[src/rtl/chord_song_reader.sv]
// Song sequencer: walks a song ROM entry by entry, hands note entries to the chord
// player one load strobe at a time, and stalls on wait entries for a number of beats.
module chord_song_reader #(
    parameter int SONG_BITS  = 2,
    parameter int ENTRY_BITS = 5
) (
    input  logic                            clk,
    input  logic                            reset,
    input  logic                            play_enable,
    input  logic [SONG_BITS-1:0]            song,
    input  logic                            beat,
    input  logic                            note_done,
    output logic [SONG_BITS+ENTRY_BITS-1:0] rom_addr,
    input  logic [15:0]                     rom_data,
    output logic [5:0]                      note_to_load,
    output logic [5:0]                      duration,
    output logic                            load_new_note,
    output logic                            activate,
    output logic                            song_done
);

    typedef enum logic [2:0] {
        IDLE,
        FETCH,
        DECODE,
        ISSUE,
        WAIT,
        NEXT,
        DONE
    } state_t;

    localparam logic [ENTRY_BITS-1:0] ENTRY_LAST = '1;

    state_t                  state_q, state_d;
    logic [ENTRY_BITS-1:0]   entry_q, entry_d;
    logic [SONG_BITS-1:0]    song_q, song_d;
    logic [5:0]              wait_q, wait_d;
    logic [5:0]              note_q, note_d;
    logic [5:0]              dur_q, dur_d;
    logic                    act_q, act_d;
    logic                    loadNote;
    logic                    songChange;
    logic                    isEndMarker;
    logic                    isWaitEntry;
    logic                    unusedEntryBits;

    assign songChange      = (song != song_q);
    assign isEndMarker     = (rom_data == 16'h0000);
    assign isWaitEntry     = rom_data[15];
    assign unusedEntryBits = ^rom_data[2:1];

    // A song change restarts the sequence and outranks everything, including the
    // freeze from play_enable and a load strobe that would otherwise fire now.
    always_comb begin
        state_d  = state_q;
        entry_d  = entry_q;
        song_d   = song_q;
        wait_d   = wait_q;
        note_d   = note_q;
        dur_d    = dur_q;
        act_d    = act_q;
        loadNote = 1'b0;

        if (songChange) begin
            song_d  = song;
            entry_d = '0;
            wait_d  = '0;
            state_d = FETCH;
        end else if (play_enable) begin
            case (state_q)
                IDLE: begin
                    state_d = FETCH;
                end
                FETCH: begin
                    state_d = DECODE;
                end
                DECODE: begin
                    if (isEndMarker) begin
                        state_d = DONE;
                    end else if (!isWaitEntry) begin
                        note_d  = rom_data[14:9];
                        dur_d   = rom_data[8:3];
                        act_d   = rom_data[0];
                        state_d = ISSUE;
                    end else if (rom_data[5:0] == 6'd0) begin
                        state_d = NEXT;
                    end else begin
                        wait_d  = rom_data[5:0];
                        state_d = WAIT;
                    end
                end
                ISSUE: begin
                    if (note_done) begin
                        loadNote = 1'b1;
                        state_d  = NEXT;
                    end
                end
                WAIT: begin
                    if (beat) begin
                        if (wait_q <= 6'd1) begin
                            wait_d  = 6'd0;
                            state_d = NEXT;
                        end else begin
                            wait_d = wait_q - 6'd1;
                        end
                    end
                end
                NEXT: begin
                    // The last entry of a song never wraps back to entry 0.
                    if (entry_q == ENTRY_LAST) begin
                        state_d = DONE;
                    end else begin
                        entry_d = entry_q + 1'b1;
                        state_d = FETCH;
                    end
                end
                DONE: begin
                    state_d = DONE;
                end
                default: begin
                    state_d = IDLE;
                end
            endcase
        end
    end

    always_ff @(posedge clk or posedge reset) begin
        if (reset) begin
            state_q <= IDLE;
            entry_q <= '0;
            song_q  <= '0;
            wait_q  <= '0;
            note_q  <= '0;
            dur_q   <= '0;
            act_q   <= 1'b0;
        end else begin
            state_q <= state_d;
            entry_q <= entry_d;
            song_q  <= song_d;
            wait_q  <= wait_d;
            note_q  <= note_d;
            dur_q   <= dur_d;
            act_q   <= act_d;
        end
    end

    assign rom_addr      = {song_q, entry_q};
    assign note_to_load  = note_q;
    assign duration      = dur_q;
    assign activate      = act_q;
    assign load_new_note = loadNote;
    assign song_done     = (state_q == DONE);

endmodule

[config.mk]
export PLATFORM = ihp-sg13g2
export DESIGN_NAME = chord_song_reader
export DESIGN_NICKNAME = d
export VERILOG_FILES = /design/src/rtl/chord_song_reader.sv
export SDC_FILE = /design/constraint.sdc
export NUM_CORES = 1
export LEC_CHECK = 0
export ABC_AREA = 1
export BUFFER_PORTS_ARGS = -buffer_cell sg13g2_buf_2
export CORE_ASPECT_RATIO = 0.7
export CORE_UTILIZATION = 35
export CTS_BUF_LIST = sg13g2_buf_8 sg13g2_buf_16
export CTS_CLUSTER_DIAMETER = 120
export CTS_CLUSTER_SIZE = 8
export DETAILED_ROUTE_END_ITERATION = 10
export HOLD_SLACK_MARGIN = 0.02
export PLACE_DENSITY = 0.54
export SETUP_SLACK_MARGIN = 0.1
export SLEW_MARGIN = 10
export SYNTH_ARGS = -nofsm -noshare
export SYNTH_HDL_FRONTEND = slang
export SYNTH_SLANG_ARGS = --single-unit
[constraint.sdc]
create_clock -name clk -period 1.5 [get_ports clk]
set_input_delay 0.075 -clock clk [delete_from_list [all_inputs] [get_ports clk]]
set_output_delay 0.075 -clock clk [all_outputs]
set_load 0.005 [all_outputs]
==> results_dict.tcl, run 1 <==
set metrics [dict create \
    port_buffers 44 \
    yosysSeqAreaShare 0.486 \
    ant_nets 0 \
    reg2reg_to "entry_q[1]" \
    syn-instance-count 213 \
    dpl.hpwl_microns 4530 \
    wl_metal3_microns 2750 \
    clk_latency_ns 0.17 \
    status "completed" \
    cts_buffer_depth 2 \
    r2r_setup_slack_ns 0.27 \
    r2r-start "state_q[0]" \
    arrival_ns 1.28 \
    wl_per_cell_microns 20.4 \
    rows 19 \
    timing.fmax_ghz 0.813 \
    synth_top_area_frac 0.486 \
    grt_pass1_vias 1586 \
    synth_area_leader_cell "dfrbpq_1" \
    synth_seq_cells 29 \
    rsz0062_at_grt "false" \
    yosysUniqueCellTypes 22 \
    cts_tree "built" \
    cp-start-kind "flop" \
    post-route-drc-count 0 \
    clockPowerShare 0.308 \
    hold_viol_final 0 \
    reg2regPathDepth 9 \
    hold_depth 3 \
    mostFrequentLayoutCells "45 x buf_2, 43 x nand2_1, 36 x inv_1" \
    criticalPathCategory "flop to flop" \
    swShare 0.202 \
    drt-metal2-wl_microns 2860 \
    cap_viol_max_count 0 \
    cts_setup_buffers 0 \
    num_vias 1444 \
    taps 0 \
    post-route-min-period_ns 1.23 \
    setup_viol 0 \
    fin_ws_ns 0.270 \
    seqPwrFrac 0.562 \
    first_pass_iters 3 \
    tns_ns 0 \
    wl_metal4_microns 14 \
    via_per_inst 5.23 \
    slew_violations 0 \
    antenna_found_initial 0 \
    pin_count 45 \
    min_from "rom_data[9]" \
    clkSinkCount 29 \
    gp_congestion 0.490 \
    h-tree-depth 3 \
    avgSynthCellArea_sq_um 13.7 \
    grt-ovfl-total 0 \
    slew_headroom 0.908 \
    drv_fanout 0 \
    die_w_microns 144 \
    clkTransAtPathRegs_ns 0.03 \
    nets 298 \
    finalCritPeriodShare 0.820 \
    p_int_uw 1750 \
    min_path_type "input port to flop" \
    combPwrFrac 0.130 \
    area_growth_pct 23.3 \
    p_leak_uw 0.279 \
    cts_root_buf "buf_8" \
    syn_area_sq_um 2920 \
    ir_drop_v 0.00888 \
    grt_usage 0.0519 \
    power_density_nw_per_um2 609 \
    endpoint_kind "flop" \
    yosys_warnings 1 \
    worst_pin_slew_ns 0.230 \
    cts_buffers 9 \
    synth_area_leaders "dfrbpq_1 49%, nand2_1 11%, o21ai_1 6.8%" \
    die_h_microns 111 \
    n_antenna_cell 0 \
    post-place-ws_ns 0.229 \
    fp.coreArea_sq_um 7830 \
    wirelength_microns 5630 \
    holdPathEnd "note_to_load[0]" \
    layout_commonest_cell "buf_2" \
    finalClockSkew_ns 0.00300 \
    power_uw 2200 \
    p_sw_uw 443 \
    syn-num-nets 236 \
    die-area_sq_um 16100 \
    grt_pass1_wl_microns 9120 \
    dr.first_iter.drc_count 43 \
    start_util 0.374 \
    grt_max_degree 9 \
    cp_data_required_time_ns 1.55 \
    crit_fanout 6 \
    layout-drive-gt1-share 0.232 \
]
[cell families after synthesis]
family | Yosys count | share of synthesized area
and+or+nand+nor | 95 | 0.259
buffers and inverters | 41 | 0.0924
AOI/OAI and AO/OA | 42 | 0.133
DFF | 29 | 0.486
xor gates and xnor gates | 6 | 0.0298
[routing by layer]
layer,global-route usage,part of all wire
Metal3,0.0940,0.49
Metal4,0,0.0025
Metal2,0.116,0.51
Metal5,0,0
[cell type report]
class	instances	area, sq um
fill	498	4220
sequential	29	1420
multi-input combinational	143	1250
timing repair buffer	57	513
clock buffer	9	212
inverter	35	198
clock inverter	3	16.3
[cells in the mapped netlist]
cell / n
nand2_1: 43
inv_1: 33
dfrbpq_1: 29
nor2_1: 26
o21ai_1: 22
a21oi_1: 16
nor3_1: 8
nand3_1: 7
xnor2_1: 5
a22oi_1: 4
buf_4: 4
nand2_2: 3
buf_1: 2
nand2b_1: 2
nor2_2: 2
inv_2: 1
inv_4: 1
nand3b_1: 1
nand4_1: 1
nor2b_1: 1
nor3_2: 1
xor2_1: 1
[worst max path at each step]
stage	from	endpoint	slack (ns)	depth (start not counted)
after floorplan	state_q[1]	activate	0.50	7
after global placement	state_q[1]	duration[3]	0.25	8
after detailed placement	state_q[2]	wait_q[5]	0.23	7
after CTS	state_q[2]	wait_q[5]	0.21	7
after global routing	state_q[0]	entry_q[2]	0.10	9
final	state_q[0]	entry_q[1]	0.27	9
[registers in the layout (all words and copies together), names as in the netlist]
name	cells
wait_q	6
activate	1
note_to_load	6
state_q	3
duration	6
entry_q	5
song_q	2
[critical path, cell delays in order (launching register included)]
cell and delay [ns]:
dfrbpq_1 0.24, inv_1 0.08, nor2_1 0.06, inv_1 0.05, nor2_1 0.08, nand2_1 0.11, o21ai_1 0.23, buf_2 0.17
nand2_1 0.06, o21ai_1 0.04
[through the flow]
stage	std cells	cell area, sq um	utilization	hold slack [ns]
6_report	276	3610	0.461	0.0820
5_1_grt	276	3610	0.461	0.0792
4_1_cts	276	3590	0.459	0.0780
3_5_place_dp	262	3330	0.426	0.178
3_3_place_gp	262	3330	0.426	0.177
2_1_floorplan	213	2920	-	0.158
[power by group through the flow]
stage          Combinational (uW)  Sequential [uW]  Clock, uW
2_1_floorplan                 177             1230          0
6_report                      285             1240        677
3_3_place_gp                  287             1240          0
3_5_place_dp                  284             1240          0
4_1_cts                       289             1240        685
5_1_grt                       331             1250        728
[repair_timing]
action	4_1_cts	5_1_grt
endpoints found under the hold margin	2	0
setup endpoints to repair	0	8
hold buffers	2	0
gates resized for setup	0	2
Note: power is estimated with default switching activity, not from simulation.
==> inputs of run 2 (changes only) <==
--- a/config.mk
+++ b/config.mk
@@ -5,7 +5,7 @@
 export SDC_FILE = /design/constraint.sdc
 export NUM_CORES = 1
 export LEC_CHECK = 0
-export ABC_AREA = 1
+export ABC_AREA = 0
 export BUFFER_PORTS_ARGS = -buffer_cell sg13g2_buf_2
 export CORE_ASPECT_RATIO = 0.7
 export CORE_UTILIZATION = 35
@@ -14,7 +14,7 @@
 export CTS_CLUSTER_SIZE = 8
 export DETAILED_ROUTE_END_ITERATION = 10
 export HOLD_SLACK_MARGIN = 0.02
-export PLACE_DENSITY = 0.54
+export PLACE_DENSITY = 0.55
 export SETUP_SLACK_MARGIN = 0.1
 export SLEW_MARGIN = 10
 export SYNTH_ARGS = -nofsm -noshare
==> constraint.sdc (replaced) <==
create_clock -name clk -period 1.14 [get_ports clk]
set_input_delay 0.057 -clock clk [delete_from_list [all_inputs] [get_ports clk]]
set_output_delay 0.057 -clock clk [all_outputs]
set_load 0.005 [all_outputs]
==> results_dict.tcl, run 2 <==
set metrics [dict create \
    wl_metal4_microns 63 \
    synth_seq_cells 29 \
    finalClockSkew_ns 0.00262 \
    yosys-top-cells-count "29 x dfrbpq_1, 16 x nor2_1, 13 x mux2_1" \
    crit_fanout 2 \
    h-tree-depth 3 \
    synth_area_leader_cell "dfrbpq_1" \
    post-route-min-period_ns 1.10 \
    grt_usage 0.0600 \
    fin_area_sq_um 3820 \
    drt-metal2-wl_microns 3560 \
    grt_pass1_vias 1615 \
    clockPowerShare 0.359 \
    cts_tree "built" \
    grt-ovfl-total 0 \
    ys.flop_type "dfrbpq_1" \
    cts_root_buf "buf_8" \
    clkTransAtPathRegs_ns 0.03 \
    r2r_setup_slack_ns 0.04 \
    yosys_warnings 1 \
    reg2regPathDepth 6 \
    port_buffers 44 \
    wirelength_microns 6410 \
    grt_max_degree 9 \
    ant_nets 0 \
    p_leak_uw 0.261 \
    yosysSeqAreaShare 0.504 \
    n_antenna_cell 0 \
    post-route-drc-count 0 \
    rsz0062_at_grt "true" \
    post-place-ws_ns -0.0217 \
    slew_violations 0 \
    via_per_inst 5.82 \
    fp.coreArea_sq_um 7650 \
    cp_data_required_time_ns 1.19 \
    pin_count 45 \
    drv_fanout 0 \
    clkSinkCount 29 \
    area_growth_pct 35.4 \
    slew_headroom 0.912 \
    reg2reg_to "state_q[0]" \
    slowest_delay_ns 0.19 \
    power_uw 2500 \
    layout_commonest_cell "buf_2" \
    syn_area_sq_um 2820 \
    clk_latency_ns 0.17 \
    ir_drop_v 0.0178 \
    critPathBufInv 1 \
    nets 271 \
    hold_slack_ns 0.0901 \
    mostFrequentLayoutCells "52 x buf_2, 26 x dfrbpq_1, 23 x buf_1" \
    holdPathEnd "duration[5]" \
    hold_depth 2 \
    cts_buffer_depth 2 \
    finalCritPeriodShare 0.961 \
    synth_area_leaders "dfrbpq_1 50%, mux2_1 8.4%, nor2_1 4.1%" \
    cp_top_family "simple AND/OR/NAND/NOR gates" \
    min_from "rom_data[8]" \
    rows 19 \
    power_density_nw_per_um2 656 \
    worst_pin_slew_ns 0.220 \
    hold_viol_final 0 \
    swShare 0.169 \
    cap_viol_max_count 0 \
    antenna_found_initial 0 \
    dr.first_iter.drc_count 133 \
    wl_per_cell_microns 25.7 \
    cp-start-kind "flop" \
    die_w_microns 142 \
    min_path_type "input port to flop" \
    setup_viol 0 \
    num_vias 1449 \
    fill_cells 458 \
    dpl.hpwl_microns 5010 \
    cts_buffers 9 \
    syn-num-nets 187 \
    criticalPathCategory "flop to flop" \
    status "completed" \
    p_int_uw 2080 \
    seqPwrFrac 0.570 \
    timing.fmax_ghz 0.913 \
    combPwrFrac 0.072 \
    start_util 0.368 \
    arrival_ns 1.15 \
    yosysMostFrequentCell "dfrbpq_1" \
    fin_ws_ns 0.0445 \
    wl_metal3_microns 2780 \
    die_h_microns 110 \
    yosysUniqueCellTypes 27 \
    first_pass_iters 4 \
    gp_congestion 0.504 \
    die-area_sq_um 15700 \
    avgSynthCellArea_sq_um 17.2 \
    r2r-start "wait_q[1]" \
    place_area_sq_um 3340 \
    cp_slowest_cell "dfrbpq_2" \
    p_sw_uw 422 \
    path_cells "nor4_2 -> nand3b_1 -> a221oi_1 -> buf_1 -> and4_1 -> a21oi_1" \
    layout-drive-gt1-share 0.333 \
    fin_util 0.499 \
    syn-instance-count 164 \
    grt_pass1_wl_microns 10300 \
    taps 0 \
    synth_top_area_frac 0.504 \
    endpoint_kind "flop" \
]
[run 2: cell types whose count changed after synthesis, moves of 4 or more]
cell	change
nor2_1	-10
nand2_1	-34
buf_4	-4
and2_1	+4
nor4_1	+4
nor3_1	+4
o21ai_1	-12
a221oi_1	+4
a21oi_1	-7
inv_1	-25
mux2_1	+13
[run 2: layout make-up]
| type | count | area [sq um] | area share |
|---|---|---|---|
| flip-flops and latches | 29 | 1430 | 0.374 |
| multi-input cells | 119 | 1360 | 0.357 |
| repair buffers | 81 | 757 | 0.198 |
| clock buffers | 9 | 212 | 0.0556 |
| inverters | 8 | 43.5 | 0.0114 |
| clock inverters | 3 | 16.3 | 0.00428 |
[run 2: stage by stage]
step,setup TNS [ns],cells
detailed placement,-0.135,226
finish,0,249
global route,-0.164,249
floorplan,0,164
global placement,0,226
CTS,0,243
[run 2: cell families after synthesis]
| family | Yosys count | share of synthesized area |
|---|---|---|
| compound gates | 27 | 0.0991 |
| xor+xnor | 6 | 0.0309 |
| buf+inv | 16 | 0.0431 |
| flops | 29 | 0.504 |
| mux | 13 | 0.0837 |
| simple gates | 73 | 0.239 |
[run 2: how the worst max path moves through the flow]
stage	start	endpoint	depth (start not counted)	slack [ns]
after global placement	rom_data[3]	duration[5]	6	0.03
after floorplan	wait_q[4]	state_q[0]	5	0.10
after detailed placement	rom_data[3]	duration[5]	6	-0.02
final	wait_q[1]	state_q[0]	6	0.04
after CTS	wait_q[4]	state_q[1]	6	0.05
after global routing	wait_q[1]	state_q[1]	6	-0.05
[run 2: layer usage]
layer	track usage	vias up	share of wire
Metal1	-	772	-
Metal3	0.100	14	0.43
Metal5	0	-	0
Metal2	0.144	663	0.56
Metal4	0	0	0.0098
[run 2: power groups by stage]
stage	sequential [uW]	combinational [uW]	clock (uW)
floorplan	1430	79.2	0
global placement	1430	162	0
detailed placement	1430	164	0
CTS	1420	172	914
global route	1430	200	966
finish	1430	179	898
[run 2: repair_timing]
item / 4_1_cts / 5_1_grt
gates resized for setup: 4 / 19
pin swaps: 3 / 12
hold buffers: 2 / 0
setup buffers: 3 / 6
endpoints found under the hold margin: 2 / 0
endpoints found under the setup margin: 21 / 24
==> inputs of run 3 (changes only) <==
--- a/config.mk
+++ b/config.mk
@@ -6,15 +6,15 @@
 export NUM_CORES = 1
 export LEC_CHECK = 0
 export ABC_AREA = 0
-export BUFFER_PORTS_ARGS = -buffer_cell sg13g2_buf_2
 export CORE_ASPECT_RATIO = 0.7
 export CORE_UTILIZATION = 35
 export CTS_BUF_LIST = sg13g2_buf_8 sg13g2_buf_16
 export CTS_CLUSTER_DIAMETER = 120
 export CTS_CLUSTER_SIZE = 8
 export DETAILED_ROUTE_END_ITERATION = 10
+export DONT_BUFFER_PORTS = 1
 export HOLD_SLACK_MARGIN = 0.02
-export PLACE_DENSITY = 0.55
+export PLACE_DENSITY = 0.48
 export SETUP_SLACK_MARGIN = 0.1
 export SLEW_MARGIN = 10
 export SYNTH_ARGS = -nofsm -noshare
==> results_dict.tcl, run 3 (synthesized netlist as in run 2, its figures left out) <==
set metrics [dict create \
    p_leak_uw 0.276 \
    antenna_found_initial 0 \
    slowest_delay_ns 0.18 \
    reg2regPathDepth 6 \
    wl_per_cell_microns 29.2 \
    clkSinkCount 29 \
    timing.fmax_ghz 0.892 \
    path_cells "nor4_2 -> nand3b_1 -> a221oi_1 -> buf_2 -> and4_1 -> a21oi_1" \
    mostFrequentLayoutCells "35 x buf_1, 26 x dfrbpq_1, 16 x dlygate4sd3_1" \
    cts_buffers 9 \
    post-place-ws_ns 0.0439 \
    arrival_ns 1.17 \
    reg2reg_to "state_q[0]" \
    cts_tree "built" \
    dpl.hpwl_microns 4830 \
    via_per_inst 6.29 \
    ant_nets 0 \
    r2r-start "wait_q[3]" \
    taps 0 \
    finalCritPeriodShare 0.983 \
    cp-start-kind "flop" \
    layout-drive-gt1-share 0.132 \
    critPathBufInv 1 \
    min_from "rom_data[4]" \
    grt_usage 0.0617 \
    power_density_nw_per_um2 687 \
    cts_root_buf "buf_8" \
    n_antenna_cell 0 \
    die_w_microns 142 \
    slew_headroom 0.918 \
    place_area_sq_um 2960 \
    holdPathEnd "duration[1]" \
    cap_viol_max_count 0 \
    setup_viol 0 \
    cp_data_required_time_ns 1.19 \
    die-area_sq_um 15700 \
    clkTransAtPathRegs_ns 0.03 \
    nets 249 \
    drv_fanout 0 \
    rsz0062_at_grt "true" \
    fin_area_sq_um 3630 \
    cts_buffer_depth 2 \
    cp_slowest_cell "dfrbpq_1" \
    port_buffers 0 \
    num_vias 1428 \
    rows 19 \
    r2r_setup_slack_ns 0.02 \
    gp_congestion 0.496 \
    criticalPathCategory "flop to flop" \
    fp.coreArea_sq_um 7650 \
    hold_depth 1 \
    tns_ns 0 \
    slew_violations 0 \
    cp_top_family "simple AND/OR/NAND/NOR gates" \
    grt-ovfl-total 0 \
    status "completed" \
    fin_ws_ns 0.0192 \
    hold_viol_final 0 \
    worst_pin_slew_ns 0.206 \
    pin_count 45 \
    grt_pass1_wl_microns 10200 \
    die_h_microns 110 \
    dr.first_iter.drc_count 123 \
    crit_fanout 5 \
    h-tree-depth 3 \
    start_util 0.368 \
    area_growth_pct 28.7 \
    clk_latency_ns 0.17 \
    min_path_type "input port to flop" \
    power_uw 2490 \
    finalClockSkew_ns 0.00314 \
    post-route-min-period_ns 1.12 \
    grt_max_degree 9 \
    dp_cells 184 \
    ir_drop_v 0.00368 \
    grt_pass1_vias 1494 \
    endpoint_kind "flop" \
    layout_commonest_cell "buf_1" \
    fin_cells 227 \
    post-route-drc-count 0 \
    first_pass_iters 4 \
    wirelength_microns 6640 \
]
[run 3: changes by cell type in the layout (fill, tap and decap cells not counted)]
cell / previous run / this run
buf_2: 52 / 5
dlygate4sd3_1: 2 / 16
buf_1: 23 / 35
nor3_1: 4 / 9
nor3_2: 8 / 3
buf_8: 12 / 9
buf_4: 1 / 3
[run 3: layer usage]
layer,share of wire,GRT usage,vias to the layer above,wire length (microns)
Metal5,0.0032,0,-,21
Metal4,0.026,0.000584,2,171
Metal3,0.47,0.109,40,3110
Metal2,0.50,0.140,655,3330
Metal1,-,-,731,-
[run 3: layout make-up]
cell class / count / area [sq um]
Multi-Input combinational cell: 119 / 1330
Sequential cell: 29 / 1430
Clock buffer: 9 / 212
Fill cell: 437 / 4020
Inverter: 8 / 43.5
Clock inverter: 3 / 16.3
Timing Repair Buffer: 59 / 604
[run 3: power breakdown]
part	switching, uW	total [uW]	internal [uW]
clock	308	893	585
combinational	83.4	171	87.2
sequential	17.4	1430	1410
total	409	2490	2080
[run 3: through the flow]
| step | hold WS (ns) | utilization |
|---|---|---|
| final | 0.0316 | 0.474 |
| after global routing | 0.0203 | 0.474 |
| after CTS | 0.0215 | 0.461 |
| after detailed placement | 0.0898 | 0.387 |
| after global placement | 0.0898 | 0.387 |
| after floorplan | 0.140 | - |
[run 3: timing repair]
item                                   4_1_cts  5_1_grt
setup buffers                                8        7
pin swaps                                    4       10
cloned                                       0        0
gates resized for setup                      4       11
setup endpoints to repair                   20       27
endpoints found under the hold margin       16        0
hold buffers                                16        0
[run 3: worst max-delay path by stage]
| stage | cells past startpoint | slack [ns] | end | from |
|---|---|---|---|---|
| floorplan | 5 | 0.10 | state_q[0] | wait_q[4] |
| global route | 6 | -0.06 | state_q[0] | wait_q[3] |
| finish | 6 | 0.02 | state_q[0] | wait_q[3] |
| detailed placement | 6 | 0.04 | state_q[0] | wait_q[2] |
| CTS | 6 | 0.04 | state_q[0] | wait_q[4] |
| global placement | 6 | 0.06 | state_q[0] | wait_q[2] |
